## src/rtl/ws2812_frame_arbiter.sv

```systemverilog
// rtl/ws2812_frame_arbiter.sv - refresh pacing and two-source frame arbitration for a WS2812 driver
module ws2812_frame_arbiter #(
  parameter int FRAME_DIV   = 833333,
  parameter int TIMEOUT     = 500000,
  parameter int N_LEDS      = 256,
  parameter bit S1_PRIORITY = 1'b1
) (
  input  logic        clk_50m,
  input  logic        rst_n,
  input  logic        frame_en,
  input  logic        clr_err,
  output logic        s0_frame_stb,
  input  logic [23:0] s0_led_data,
  input  logic        s0_valid,
  input  logic        s0_start,
  output logic        s0_done_bit,
  output logic        s0_done_dz,
  input  logic        s1_req,
  output logic        s1_frame_stb,
  input  logic [23:0] s1_led_data,
  input  logic        s1_valid,
  input  logic        s1_start,
  output logic        s1_done_bit,
  output logic        s1_done_dz,
  output logic [23:0] led_data,
  output logic        valid,
  output logic        start,
  input  logic        done_bit_in,
  input  logic        done_dz_in,
  output logic        busy,
  output logic        owner,
  output logic [7:0]  overrun_cnt,
  output logic        err_timeout,
  output logic        err_len
);

  localparam int SLOT_W = (FRAME_DIV > 1) ? $clog2(FRAME_DIV) : 1;
  localparam int TO_W   = (TIMEOUT > 1) ? $clog2(TIMEOUT) : 1;
  localparam int PIX_W  = $clog2(N_LEDS + 2);

  localparam logic [SLOT_W-1:0] SLOT_LAST = SLOT_W'(FRAME_DIV - 1);
  localparam logic [TO_W-1:0]   TO_LAST   = TO_W'(TIMEOUT - 1);
  localparam logic [PIX_W-1:0]  PIX_FULL  = PIX_W'(N_LEDS);
  localparam logic [PIX_W-1:0]  PIX_SAT   = PIX_W'(N_LEDS + 1);

  typedef enum logic [1:0] {
    S_IDLE  = 2'd0,
    S_GRANT = 2'd1,
    S_RUN   = 2'd2
  } state_t;

  state_t            state;
  state_t            state_next;
  logic [SLOT_W-1:0] slot_cnt;
  logic [TO_W-1:0]   to_cnt;
  logic [PIX_W-1:0]  pix_cnt;
  logic              slot;
  logic              in_run;
  logic              done_evt;
  logic              to_evt;
  logic              ovr_evt;

  // Slot pacing: free-running refresh timer, held at zero while disabled
  always_ff @(posedge clk_50m or negedge rst_n) begin
    if (!rst_n) begin
      slot_cnt <= '0;
    end else if (!frame_en || slot_cnt == SLOT_LAST) begin
      slot_cnt <= '0;
    end else begin
      slot_cnt <= slot_cnt + 1'b1;
    end
  end

  assign slot     = frame_en && (slot_cnt == SLOT_LAST);
  assign in_run   = (state == S_RUN);
  // Completion takes precedence when it lands on the timeout cycle
  assign done_evt = in_run && done_dz_in;
  assign to_evt   = in_run && !done_dz_in && (to_cnt == TO_LAST);
  // A slot arriving while a frame is still granted or in flight is dropped
  assign ovr_evt  = slot && (state != S_IDLE);

  // FSM state register
  always_ff @(posedge clk_50m or negedge rst_n) begin
    if (!rst_n) begin
      state <= S_IDLE;
    end else begin
      state <= state_next;
    end
  end

  // FSM next-state: one whole frame per accepted slot
  always_comb begin
    state_next = state;
    case (state)
      S_IDLE:  if (slot) state_next = S_GRANT;
      S_GRANT: state_next = S_RUN;
      S_RUN:   if (done_evt || to_evt) state_next = S_IDLE;
      default: state_next = S_IDLE;
    endcase
  end

  // FSM outputs: grant strobes, driver mux and done routing to the owner only
  always_comb begin
    busy         = (state != S_IDLE);
    s0_frame_stb = (state == S_GRANT) && !owner;
    s1_frame_stb = (state == S_GRANT) && owner;
    led_data     = '0;
    valid        = 1'b0;
    start        = 1'b0;
    if (in_run && !to_evt) begin
      led_data = owner ? s1_led_data : s0_led_data;
      valid    = owner ? s1_valid    : s0_valid;
      start    = owner ? s1_start    : s0_start;
    end
    s0_done_bit = in_run && !owner && done_bit_in;
    s0_done_dz  = in_run && !owner && done_dz_in;
    s1_done_bit = in_run && owner && done_bit_in;
    s1_done_dz  = in_run && owner && done_dz_in;
  end

  // Owner latch: source 1 only wins a slot when its request is visible at that slot
  always_ff @(posedge clk_50m or negedge rst_n) begin
    if (!rst_n) begin
      owner <= 1'b0;
    end else if (state == S_IDLE && slot) begin
      owner <= s1_req && (S1_PRIORITY || !frame_en);
    end
  end

  // Per-frame pixel and timeout counters, cleared during the grant cycle
  always_ff @(posedge clk_50m or negedge rst_n) begin
    if (!rst_n) begin
      to_cnt  <= '0;
      pix_cnt <= '0;
    end else if (state == S_GRANT) begin
      to_cnt  <= '0;
      pix_cnt <= '0;
    end else if (in_run) begin
      if (to_cnt != TO_LAST) to_cnt <= to_cnt + 1'b1;
      if (done_bit_in && pix_cnt != PIX_SAT) pix_cnt <= pix_cnt + 1'b1;
    end
  end

  // Sticky errors: a new error in the same cycle as clr_err survives the clear
  always_ff @(posedge clk_50m or negedge rst_n) begin
    if (!rst_n) begin
      err_len     <= 1'b0;
      err_timeout <= 1'b0;
    end else begin
      if (done_evt && pix_cnt != PIX_FULL) err_len <= 1'b1;
      else if (clr_err)                    err_len <= 1'b0;
      if (to_evt)       err_timeout <= 1'b1;
      else if (clr_err) err_timeout <= 1'b0;
    end
  end

  // Dropped-slot counter, saturating; clear plus overrun in one cycle leaves 1
  always_ff @(posedge clk_50m or negedge rst_n) begin
    if (!rst_n) begin
      overrun_cnt <= 8'd0;
    end else if (ovr_evt) begin
      if (clr_err)                  overrun_cnt <= 8'd1;
      else if (overrun_cnt != 8'hff) overrun_cnt <= overrun_cnt + 8'd1;
    end else if (clr_err) begin
      overrun_cnt <= 8'd0;
    end
  end

endmodule

```

## config.mk

```make
export PLATFORM = asap7
export DESIGN_NAME = ws2812_frame_arbiter
export DESIGN_NICKNAME = d
export VERILOG_FILES = /design/src/rtl/ws2812_frame_arbiter.sv
export SDC_FILE = /design/constraint.sdc
export NUM_CORES = 1
export LEC_CHECK = 0
export BUFFER_PORTS_ARGS = -buffer_cell BUFx2_ASAP7_75t_R
export CORE_MARGIN = 2
export CORE_UTILIZATION = 47
export CORNER = TC
export CTS_CLUSTER_DIAMETER = 30
export DETAILED_ROUTE_END_ITERATION = 10
export PLACE_DENSITY = 0.72
export REMOVE_ABC_BUFFERS = 1
export SYNTH_ARGS = -nofsm -noshare
export SYNTH_HDL_FRONTEND = slang
export SYNTH_SLANG_ARGS = --single-unit
```

## constraint.sdc

```tcl
# times in ps, capacitances in fF
create_clock -name clk_50m -period 410 [get_ports clk_50m]
set_input_delay 61.5 -clock clk_50m [delete_from_list [all_inputs] [get_ports clk_50m]]
set_output_delay 61.5 -clock clk_50m [all_outputs]
set_load 5 [all_outputs]
```

==> metrics.md, run 1 <==
| Metric | Value |
|---|---|
| Status | `finished with violations` |
| Largest net degree at the start of global routing | `62` |
| Layout area overhead | `30.0%` |
| Worst Reg-to-Reg Cells | `5` |
| WHS Path Cells | `2` |
| Insertion delay to the later sink of the worst-skew pair | `62 ps` |
| DRC errors left | `0` |
| DR pass1 iterations | `2` |
| Global-route wire length before repair | `2120 um` |
| M3 WL | `605 um` |
| Reg-to-reg endpoint | `slot_cnt[19]` |
| Synth Register Bits | `61` |
| Fillers | `621` |
| Maximum VDD drop | `2030 uV` |
| Max_slew headroom | `56.8%` |
| Hold path start | `clr_err` |
| Dpl hpwl | `1010 um` |
| Syn avg cell area | `0.137 um^2` |
| Worst r2r src | `slot_cnt[0]` |
| Top-area cell type share of the netlist area | `40.5%` |
| Cell Area, Synth | `57.1 um^2` |
| Min Tclk post-route | `421 ps` |
| Port bufs | `102` |
| Cell taking the most area after synthesis | `DFFASRHQNx1` |
| Critical path arrival | `360 ps` |
| M4 WL | `137 um` |
| RSZ-0062 raised after global routing | `yes` |
| CTS tree | `done` |
| Layout Nets | `651` |
| CTS Buf Count | `9` |
| DR WL/cell | `1.99 um` |
| Max cap viols | `0` |
| Final worst setup slack | `-11.0 ps` |
| Root Driver | `BUFx4` |
| All-Layer GR Usage | `7.08%` |
| CP Cell Sequence | `OR5x1, OR5x1, OAI21x1, OAI21x1, BUFx3, AND2x4, BUFx6f` |
| Maximum fanout along the worst path | `5` |
| R2R setup slack | `84 ps` |
| Largest cells by area after synthesis | `DFFASRHQNx1 (41%), AND2x2 (7.8%), AND3x1 (6.0%)` |
| Max-slew violations | `0` |
| Gr ovfl total | `0` |
| Synthesized instance count | `415` |
| DIE HEIGHT | `15.0 um` |
| Final core utilization | `62.6%` |
| Share of layout cells above drive strength 1 | `42.0%` |
| Final hold violation count | `0` |
| Row cnt | `40` |
| Final wirelength | `1350 um` |
| DRT M2 WL | `573 um` |
| Die W | `15.0 um` |
| Num Clock Sinks | `61` |
| FF/Latch Area | `23.1 um^2` |
| H-tree lvl count | `3` |
| Via count | `4586` |
| Crit start category | `flip-flop` |
| Worst path buffer plus inverter count | `2` |
| Power Density | `4100 mW/mm^2` |
| Worst hold endpoint | `overrun_cnt[6]` |
| Slew @ Worst Pin | `138 ps` |
| Delay-heaviest family, CP | `simple AND/OR/NAND/NOR gates` |
| Kind of critical path | `reg2out` |
| Clock transition at path regs | `21 ps` |
| Core Box Area | `118 um^2` |
| Hold_buf cts | `0` |
| Multi-input logic area | `31.2 um^2` |
| I/O pins | `103` |
| Initial core utilization | `48.2%` |
| Worst setup EP type | `primary output` |
| Distinct cells, synth | `29` |
| Iteration-0 DRC Markers | `111` |
| Leak | `67.9 nW` |
| Vias per cell | `6.77` |
| Worst Hold Class | `in2reg` |
| CP Data Required Time | `349 ps` |
| Worst-case clock buffer depth | `2` |
| Antenna Cells | `0` |
| Ys Warns | `1` |
| Tcrit/Tclk final | `103%` |
| Die Footprint | `226 um^2` |
| CP max stage cell | `DFFASRHQNx1` |
| Failing checks | `setup timing` |
| Vias in the first global route | `4140` |
| Max incr delay on CP | `64 ps` |
| Detail Route Antenna Nets | `0` |
| Asr flop ratio synth | `100%` |
| Fmax | `2380 MHz` |
| Setup violators final | `26` |
| Worst hold slack | `12.2 ps` |
| Routability cong. | `0.556` |
| Clock Skews | `3.86 ps` |
| Dominant synthesized flop cell | `DFFASRHQNx1` |
| Highest Signal Layer | `M5` |
| Seq/Total Area, Yosys | `40.5%` |
-- Yosys cell counts (11+ instances only) --
cell	count
AND2x2	51
AND2x4	20
AND3x1	39
AO21x1	32
BUFx2	15
DFFASRHQNx1	61
INVx1	30
NAND2x1	31
OAI21x1	18
OR2x2	18
OR3x1	19
OR4x1	16
OR5x1	11
-- cell type report --
cell class / count / area share [%]
repair buffers: 123 / 15.3
multi-input cells: 306 / 42.1
tie cells: 61 / 3.60
clock buffers: 15 / 2.77
clock inverters: 1 / 0.0983
well taps: 80 / 3.15
inverters: 30 / 1.77
flip-flops and latches: 61 / 31.2
-- through the flow --
step,TNS (ps),total power [mW],area (um^2),setup slack (ps),std cells
floorplan,-2209,0.130,58.3,-90.2,458
global placement,0,0.147,69.2,30.6,652
detailed placement,0,0.147,69.2,23.2,652
CTS,-86.7,0.305,73.8,-8.38,675
global route,-501,0.314,74.2,-22.2,677
finish,-214,0.304,74.2,-11.0,677
-- kinds of logic after synthesis --
logic type / Yosys count / share of synthesized area [%]
DFF: 61 / 40.5
xor gates and xnor gates: 12 / 3.37
buffers and inverters: 47 / 4.73
AOI/OAI and AO/OA: 69 / 13.1
and+or+nand+nor: 225 / 38.2
other: 1 / 0.0767
-- timing repair --
item,4_1_cts,5_1_grt
pin swaps,9,2
setup endpoints to repair,26,26
cloned,1,1
setup buffers,6,1
gates resized for setup,76,7
-- power breakdown --
group / internal [mW] / total (mW) / switching, mW
logic: 0.0201 / 0.0392 / 0.0190
registers: 0.102 / 0.106 / 0.00354
clock network: 0.0949 / 0.159 / 0.0638
-- state kept, by name, summed over array words and instances, names as in the netlist --
register	count
overrun_cnt	8
owner	1
err_timeout	1
pix_cnt	9
to_cnt	19
slot_cnt	20
state	2
err_len	1
-- how the worst max path moves through the flow --
stage	start	end	slack, ps	cells after the start
global route	to_cnt[0]	led_data[3]	-22	7
global placement	to_cnt[2]	led_data[2]	31	7
CTS	to_cnt[0]	led_data[1]	-8	7
floorplan	to_cnt[0]	led_data[0]	-90	5
detailed placement	to_cnt[2]	led_data[1]	23	7
finish	to_cnt[0]	led_data[3]	-11	7
-- routing by layer --
| metal | vias up | global-route usage [%] |
|---|---|---|
| M7 | - | 0 |
| M5 | 0 | 1.80 |
| M4 | 32 | 2.31 |
| M2 | 2516 | 17.5 |
| M6 | 0 | 0 |
| M3 | 308 | 13.1 |
| M1 | 1730 | - |
-- layout by cell type, fill, tap and decap left out --
cell         netlist  layout
BUFx2             15      76
DFFASRHQNx1       61      61
TIEHIx1            1      61
AND2x2            51      50
AND3x1            39      39
AO21x1            32      32
NAND2x1           31      31
INVx1             30      30
BUFx6f             2      29
AND2x4            20      21
OR3x1             19      19
OAI21x1           18      18
OR2x2             18      18
BUFx3              0      18
OR4x1             16      16
OR5x1             11      11
BUFx4              0       9
XOR2x2             8       8
NOR2x1             7       7
OA211x2            6       6
AND5x1             6       6
AND4x1             5       5
XNOR2x2            4       4
AOI211x1           3       3
AOI21x1            3       3
OA21x2             3       3
BUFx10             0       3
BUFx8              0       3
AO32x1             2       2
NOR3x1             1       1
NAND3x1            1       1
AO31x2             1       1
OA31x2             1       1
INVx3              0       1
Note: power is estimated with default switching activity, not from simulation.
==> run 2, diff against run 1 <==
--- a/config.mk
+++ b/config.mk
@@ -6,13 +6,16 @@
 export NUM_CORES = 1
 export LEC_CHECK = 0
 export BUFFER_PORTS_ARGS = -buffer_cell BUFx2_ASAP7_75t_R
+export CELL_PAD_IN_SITES_DETAIL_PLACEMENT = 1
+export CELL_PAD_IN_SITES_GLOBAL_PLACEMENT = 1
 export CORE_MARGIN = 2
-export CORE_UTILIZATION = 47
+export CORE_UTILIZATION = 43
 export CORNER = TC
 export CTS_CLUSTER_DIAMETER = 30
 export DETAILED_ROUTE_END_ITERATION = 10
-export PLACE_DENSITY = 0.72
+export PLACE_DENSITY_LB_ADDON = 0.1
 export REMOVE_ABC_BUFFERS = 1
+export SETUP_SLACK_MARGIN = 40.0
 export SYNTH_ARGS = -nofsm -noshare
 export SYNTH_HDL_FRONTEND = slang
 export SYNTH_SLANG_ARGS = --single-unit
==> run 2 against run 1 <==
  * The flow still finishes with violations (setup timing)
  * Sequential share of layout area increased by 0.055 points
  * Worst setup slack improved by 1.4 ps
  * Combinational power about the same
  * Global-route usage is 0.40 points higher
  * Worst hold slack worse by 0.37 ps
  * Cell area is 0.18% lower
  * Via count rose by 0.39%
  * Critical path type unchanged
  * Power fell by 6.4%
  * Register-to-register slack worse by 13 ps
==> metrics.md, run 2 (synthesized netlist as in run 1, its figures left out) <==
| Metric | Value |
|---|---|
| Min Tclk post-route | `420 ps (-1.45 ps)` |
| Power Density | `3840 mW/mm^2 (-6.2%)` |
| Hold path start | `done_dz_in` |
| Critical path arrival | `358 ps (about the same)` |
| Worst hold endpoint | `state[1]` |
| Via count | `4604 (+0.39%)` |
| Max-slew violations | `0 (unchanged)` |
| Leak | `67.6 nW (-0.43%)` |
| Detail Route Antenna Nets | `0 (unchanged)` |
| CP max stage cell | `DFFASRHQNx1` |
| Final worst setup slack | `-9.56 ps (+1.45 ps)` |
| CTS Buf Count | `9 (unchanged)` |
| Routability cong. | `0.537 (-3.3%)` |
| FF/Latch Area | `23.1 um^2 (unchanged)` |
| Largest register FFs | `20 (unchanged)` |
| Die W | `15.5 um (+3.3%)` |
| Largest Register | `slot_cnt` |
| Fmax | `2380 MHz (+0.34%)` |
| H-tree lvl count | `3 (unchanged)` |
| DR pass1 iterations | `3 (+1)` |
| Worst Hold Class | `in2reg` |
| R2R setup slack | `71 ps (-13 ps)` |
| Reg-to-reg endpoint | `to_cnt[12]` |
| Vias per cell | `6.75 (-0.34%)` |
| Port bufs | `102 (unchanged)` |
| Vias in the first global route | `4313 (+4.2%)` |
| Clock Skews | `5.13 ps (+1.27 ps)` |
| Layout Nets | `652 (+0.15%)` |
| GR peak layer | `M2` |
| GRT M3 Usage | `13.6% (+0.50 points)` |
| Most common library cell in the layout ignoring fill and taps | `BUFx2` |
| CP Cell Sequence | `OR5x1, OR5x1, OAI21x1, OAI21x1, BUFx6f, AND2x4, BUFx6f` |
| Final hold violation count | `0 (unchanged)` |
| Dpl hpwl | `1150 um (+14%)` |
| Worst setup EP type | `primary output` |
| All-Layer GR Usage | `7.48% (+0.40 points)` |
| Max incr delay on CP | `64 ps (about the same)` |
| Core Box Area | `130 um^2 (+9.7%)` |
| Maximum VDD drop | `1310 uV (-35%)` |
| Max_slew headroom | `53.3% (-3.6 points)` |
| Final wirelength | `1520 um (+12%)` |
| Multi-input logic area | `31.2 um^2 (-0.19%)` |
| Fillers | `979 (+58%)` |
| Worst r2r src | `to_cnt[3]` |
| Num Clock Sinks | `61 (unchanged)` |
| I/O pins | `103 (unchanged)` |
| Initial core utilization | `43.9% (-4.2 points)` |
| Max cap viols | `0 (unchanged)` |
| Clock transition at path regs | `23 ps (+2 ps)` |
| Gr ovfl total | `0 (unchanged)` |
| Layout area overhead | `29.7%` |
| Kind of critical path | `reg2out` |
| DR WL/cell | `2.22 um (+11%)` |
| Iteration-0 DRC Markers | `205 (+85%)` |
| DRC errors left | `0 (unchanged)` |
| Slew @ Worst Pin | `150 ps (+11.5 ps)` |
| Share of layout cells above drive strength 1 | `42.1% (+0.097 points)` |
| Setup violators final | `26 (unchanged)` |
| Top Registers | `slot_cnt: 20 flops, to_cnt: 19 flops, pix_cnt: 9 flops` |
| Worst path buffer plus inverter count | `2 (unchanged)` |
| Die Footprint | `241 um^2 (+6.8%)` |
| Antenna Cells | `0 (unchanged)` |
| GRT M4 Usage | `2.38% (+0.071 points)` |
| WHS Path Cells | `2 (unchanged)` |
| Row cnt | `42 (+5.0%)` |
| Largest net degree at the start of global routing | `33 (-47%)` |
| Global-route wire length before repair | `2340 um (+11%)` |
| Maximum fanout along the worst path | `13 (+8)` |
| DIE HEIGHT | `15.5 um (+3.3%)` |
| Tcrit/Tclk final | `102% (-0.35 points)` |
| RSZ-0062 raised after global routing | `yes` |
| Crit start category | `flip-flop` |
| Most frequent cells in the layout | `BUFx2 (78), DFFASRHQNx1 (61), TIEHIx1 (61)` |
| Delay-heaviest family, CP | `simple AND/OR/NAND/NOR gates` |
| Total chip power | `0.284 mW (-6.4%)` |
| Status | `finished with violations` |
| Setup TNS | `-186 ps (+27.7 ps)` |
| Insertion delay to the later sink of the worst-skew pair | `63 ps (about the same)` |
| CP Data Required Time | `349 ps (about the same)` |
| Hold_buf cts | `0 (unchanged)` |
| Failing checks | `setup timing` |
| Worst-case clock buffer depth | `2 (unchanged)` |
| CTS tree | `done` |
| Root Driver | `BUFx4` |
| Worst Reg-to-Reg Cells | `7 (+2)` |
| M2 usage | `18.7% (+1.2 points)` |
[run 2: cell count changes in the layout (fill, tap and decap cells not counted)]
cell	delta
BUFx8	-3
BUFx2	+2
BUFx6f	-2
AND2x2	+1
AND2x4	-1
BUFx10	+1
BUFx3	+1
BUFx4f	+1
INVx3	+1
[run 2: what timing repair did]
| item | 4_1_cts | 5_1_grt |
|---|---|---|
| cloned | 1 | 1 |
| setup buffers | 7 | 3 |
| setup endpoints to repair | 26 | 26 |
| pin swaps | 5 | 3 |
| resized for setup | 77 | 6 |
| hold endpoints to repair | 0 | 0 |
[run 2: layout make-up]
class	count	share of cell area (%)
flip-flops and latches	61	31.2
well taps	84	3.31
inverters	30	1.77
tie cells	61	3.60
clock buffers	14	2.27
multi-input cells	306	42.1
repair buffers	124	15.5
clock inverters	2	0.197
[run 2: routing by layer]
| layer | vias up | wire, um |
|---|---|---|
| M1 | 1732 | - |
| M2 | 2598 | 662 |
| M3 | 239 | 690 |
| M4 | 35 | 129 |
| M5 | 0 | 33 |
| M6 | 0 | 0 |
| M7 | - | 0 |
[run 2: worst max path at each step]
| stage | to | start | cells past startpoint |
|---|---|---|---|
| 4_1_cts | valid | to_cnt[0] | 7 |
| 6_report | led_data[11] | to_cnt[3] | 7 |
| 3_5_place_dp | valid | to_cnt[1] | 7 |
| 5_1_grt | led_data[11] | to_cnt[3] | 7 |
| 3_3_place_gp | valid | to_cnt[1] | 7 |
| 2_1_floorplan | led_data[0] | to_cnt[0] | 5 |
[run 2: report_power, final]
part,switching (mW),internal (mW)
logic,0.0192,0.0200
registers,0.00342,0.102
clock network,0.0629,0.0764
total,0.0855,0.199
[run 2: per-stage QoR]
stage                     worst slack [ps]  utilization [%]  std cells  area [um^2]  hold slack [ps]
final                                -9.56             57.0        682         74.0             11.8
after global routing                 -22.8             57.0        682         74.0             7.51
after CTS                            -9.75             56.6        678         73.5             10.6
after detailed placement              41.1             53.2        654         69.1             64.5
after global placement                46.1             53.2        654         69.1             64.5
after floorplan                      -90.2                -        458         58.3             40.3
==> run 3, diff against run 2 <==
--- a/config.mk
+++ b/config.mk
@@ -9,8 +9,9 @@
 export CELL_PAD_IN_SITES_DETAIL_PLACEMENT = 1
 export CELL_PAD_IN_SITES_GLOBAL_PLACEMENT = 1
 export CORE_MARGIN = 2
-export CORE_UTILIZATION = 43
+export CORE_UTILIZATION = 44
 export CORNER = TC
+export CTS_BUF_LIST = BUFx4_ASAP7_75t_R
 export CTS_CLUSTER_DIAMETER = 30
 export DETAILED_ROUTE_END_ITERATION = 10
 export PLACE_DENSITY_LB_ADDON = 0.1
==> run 3 against run 2 <==
  * The run still ends with setup timing unresolved
  * Final cell count decreased by 1.0%
  * Sequential power hardly changed
  * Via count decreased by 1.6%
  * Critical endpoint is now start
  * Highest routed layer unchanged
==> metrics.md, run 3 (synthesized netlist as in run 1, its figures left out) <==
| Metric | Value |
|---|---|
| Die W | `15.4 um (-0.85%)` |
| CTS Buf Count | `9 (unchanged)` |
| Iteration-0 DRC Markers | `198 (-3.4%)` |
| Crit start category | `flip-flop` |
| Final wirelength | `1480 um (-2.3%)` |
| Setup violators final | `15 (-42%)` |
| Initial core utilization | `45.7% (+1.7 points)` |
| Multi-input logic area | `31.2 um^2 (unchanged)` |
| Worst Hold Class | `in2reg` |
| Worst slack at placement | `27.0 ps (-14.1 ps)` |
| DRC errors left | `0 (unchanged)` |
| Num Clock Sinks | `61 (unchanged)` |
| I/O pins | `103 (unchanged)` |
| Most frequent cells in the layout | `BUFx2 (76), DFFASRHQNx1 (61), TIEHIx1 (61)` |
| Worst-case clock buffer depth | `2 (unchanged)` |
| Clock Skews | `3.43 ps (-1.70 ps)` |
| Max-slew violations | `0 (unchanged)` |
| CP Data Required Time | `349 ps (about the same)` |
| Layout area overhead | `27.9%` |
| Total chip power | `0.254 mW (-11%)` |
| Fillers | `951 (-2.9%)` |
| Vias per cell | `6.71 (-0.56%)` |
| DIE HEIGHT | `15.4 um (-0.85%)` |
| Dpl hpwl | `1130 um (-1.9%)` |
| Layout Nets | `649 (-0.46%)` |
| Vias in the first global route | `4246 (-1.6%)` |
| Port bufs | `102 (unchanged)` |
| Via count | `4531 (-1.6%)` |
| H-tree lvl count | `3 (unchanged)` |
| WHS Path Cells | `2 (unchanged)` |
| DR pass1 iterations | `4 (+1)` |
| Most common library cell in the layout ignoring fill and taps | `BUFx2` |
| DR WL/cell | `2.19 um (-1.3%)` |
| Antenna Cells | `0 (unchanged)` |
| Insertion delay to the later sink of the worst-skew pair | `61 ps (-2 ps)` |
| Critical path arrival | `358 ps (about the same)` |
| DRT M2 WL | `635 um (-4.1%)` |
| CTS tree | `done` |
| Leak | `65.3 nW (-3.4%)` |
| Tcrit/Tclk final | `102% (about the same)` |
| Clock transition at path regs | `19 ps (-4 ps)` |
| M3 WL | `651 um (-5.7%)` |
| Power Density | `3490 mW/mm^2 (-9.3%)` |
| Hold path start | `clr_err` |
| Status | `finished with violations` |
| R2R setup slack | `83 ps (+12 ps)` |
| Fmax | `2380 MHz (about the same)` |
| Die Footprint | `237 um^2 (-1.7%)` |
| Min Tclk post-route | `420 ps (+0.105 ps)` |
| Max_slew headroom | `35.8% (-18 points)` |
| Routability cong. | `0.548 (+2.1%)` |
| Detail Route Antenna Nets | `0 (unchanged)` |
| FF/Latch Area | `23.1 um^2 (unchanged)` |
| Failing checks | `setup timing` |
| Root Driver | `BUFx4` |
| Largest register FFs | `20 (unchanged)` |
| Largest Register | `slot_cnt` |
| Worst r2r src | `slot_cnt[6]` |
| Setup TNS | `-75.2 ps (+111 ps)` |
| Row cnt | `41 (-2.4%)` |
| Core Box Area | `125 um^2 (-3.8%)` |
| Worst hold endpoint | `overrun_cnt[6]` |
| Maximum fanout along the worst path | `13 (unchanged)` |
| Share of layout cells above drive strength 1 | `41.7% (-0.49 points)` |
| Max cap viols | `0 (unchanged)` |
| Slew @ Worst Pin | `206 ps (+56.0 ps)` |
| Final hold violation count | `0 (unchanged)` |
| Kind of critical path | `reg2out` |
| Gr ovfl total | `0 (unchanged)` |
| RSZ-0062 raised after global routing | `yes` |
| Worst setup EP type | `primary output` |
| All-Layer GR Usage | `7.51% (+0.031 points)` |
| Largest net degree at the start of global routing | `62 (+88%)` |
| Global-route wire length before repair | `2280 um (-2.7%)` |
| Top Registers | `slot_cnt: 20 flops, to_cnt: 19 flops, pix_cnt: 9 flops` |
| M4 WL | `165 um (+28%)` |
| Maximum VDD drop | `1720 uV (+31%)` |
| Worst Reg-to-Reg Cells | `5 (-2)` |
| Final worst setup slack | `-9.66 ps (-0.105 ps)` |
| Reg-to-reg endpoint | `slot_cnt[19]` |
run 3: worst max path at each step:
stage                          start     endpoint  depth (start not counted)
after floorplan            to_cnt[0]  led_data[0]                          5
after global routing       to_cnt[3]        start                          7
after global placement     to_cnt[2]  led_data[0]                          7
after CTS                  to_cnt[0]  led_data[0]                          7
final                     to_cnt[17]        start                          7
after detailed placement   to_cnt[2]  led_data[0]                          7
run 3: critical path: stages (launching register included):
cell	delay, ps
DFFASRHQNx1	73
OR4x1	43
OR5x1	54
OAI21x1	20
OAI21x1	22
BUFx10	32
AND2x2	26
BUFx4f	21
run 3: final cells by class:
type | count | share of cell area [%]
tie cells | 61 | 3.66
inverters | 30 | 1.80
clock inverters | 3 | 0.240
flip-flops and latches | 61 | 31.7
multi-input cells | 306 | 42.7
repair buffers | 121 | 15.1
well taps | 82 | 3.28
clock buffers | 11 | 1.54
run 3: where the power goes:
| part | internal (mW) | total, mW | switching [mW] |
|---|---|---|---|
| Clock | 0.0497 | 0.109 | 0.0596 |
| Sequential | 0.103 | 0.106 | 0.00354 |
| Combinational | 0.0200 | 0.0390 | 0.0189 |
| Total | 0.172 | 0.254 | 0.0821 |
run 3: per-stage QoR:
| step | utilization (%) | hold WS (ps) | instances | cell area, um^2 |
|---|---|---|---|---|
| 2_1_floorplan | - | 40.3 | 458 | 58.3 |
| 3_3_place_gp | 55.3 | 66.8 | 652 | 69.1 |
| 3_5_place_dp | 55.3 | 68.2 | 652 | 69.1 |
| 4_1_cts | 58.2 | 12.3 | 672 | 72.7 |
| 5_1_grt | 58.4 | 9.61 | 675 | 73.0 |
| 6_report | 58.4 | 12.9 | 675 | 73.0 |
run 3: repair_timing:
| item | 4_1_cts | 5_1_grt |
|---|---|---|
| gates resized for setup | 75 | 1 |
| hold buffers | 0 | 0 |
| pin swaps | 3 | 2 |
| setup endpoints to repair | 26 | 26 |
| cloned | 1 | 0 |
| setup buffers | 5 | 3 |
run 3: metal layers:
metal | share of wire [%] | global-route usage [%] | up-vias
M7 | 0 | 0 | -
M6 | 0 | 0 | 0
M5 | 1.8 | 1.67 | 0
M4 | 11 | 2.60 | 30
M3 | 44 | 13.9 | 242
M2 | 43 | 18.7 | 2535
M1 | - | - | 1724
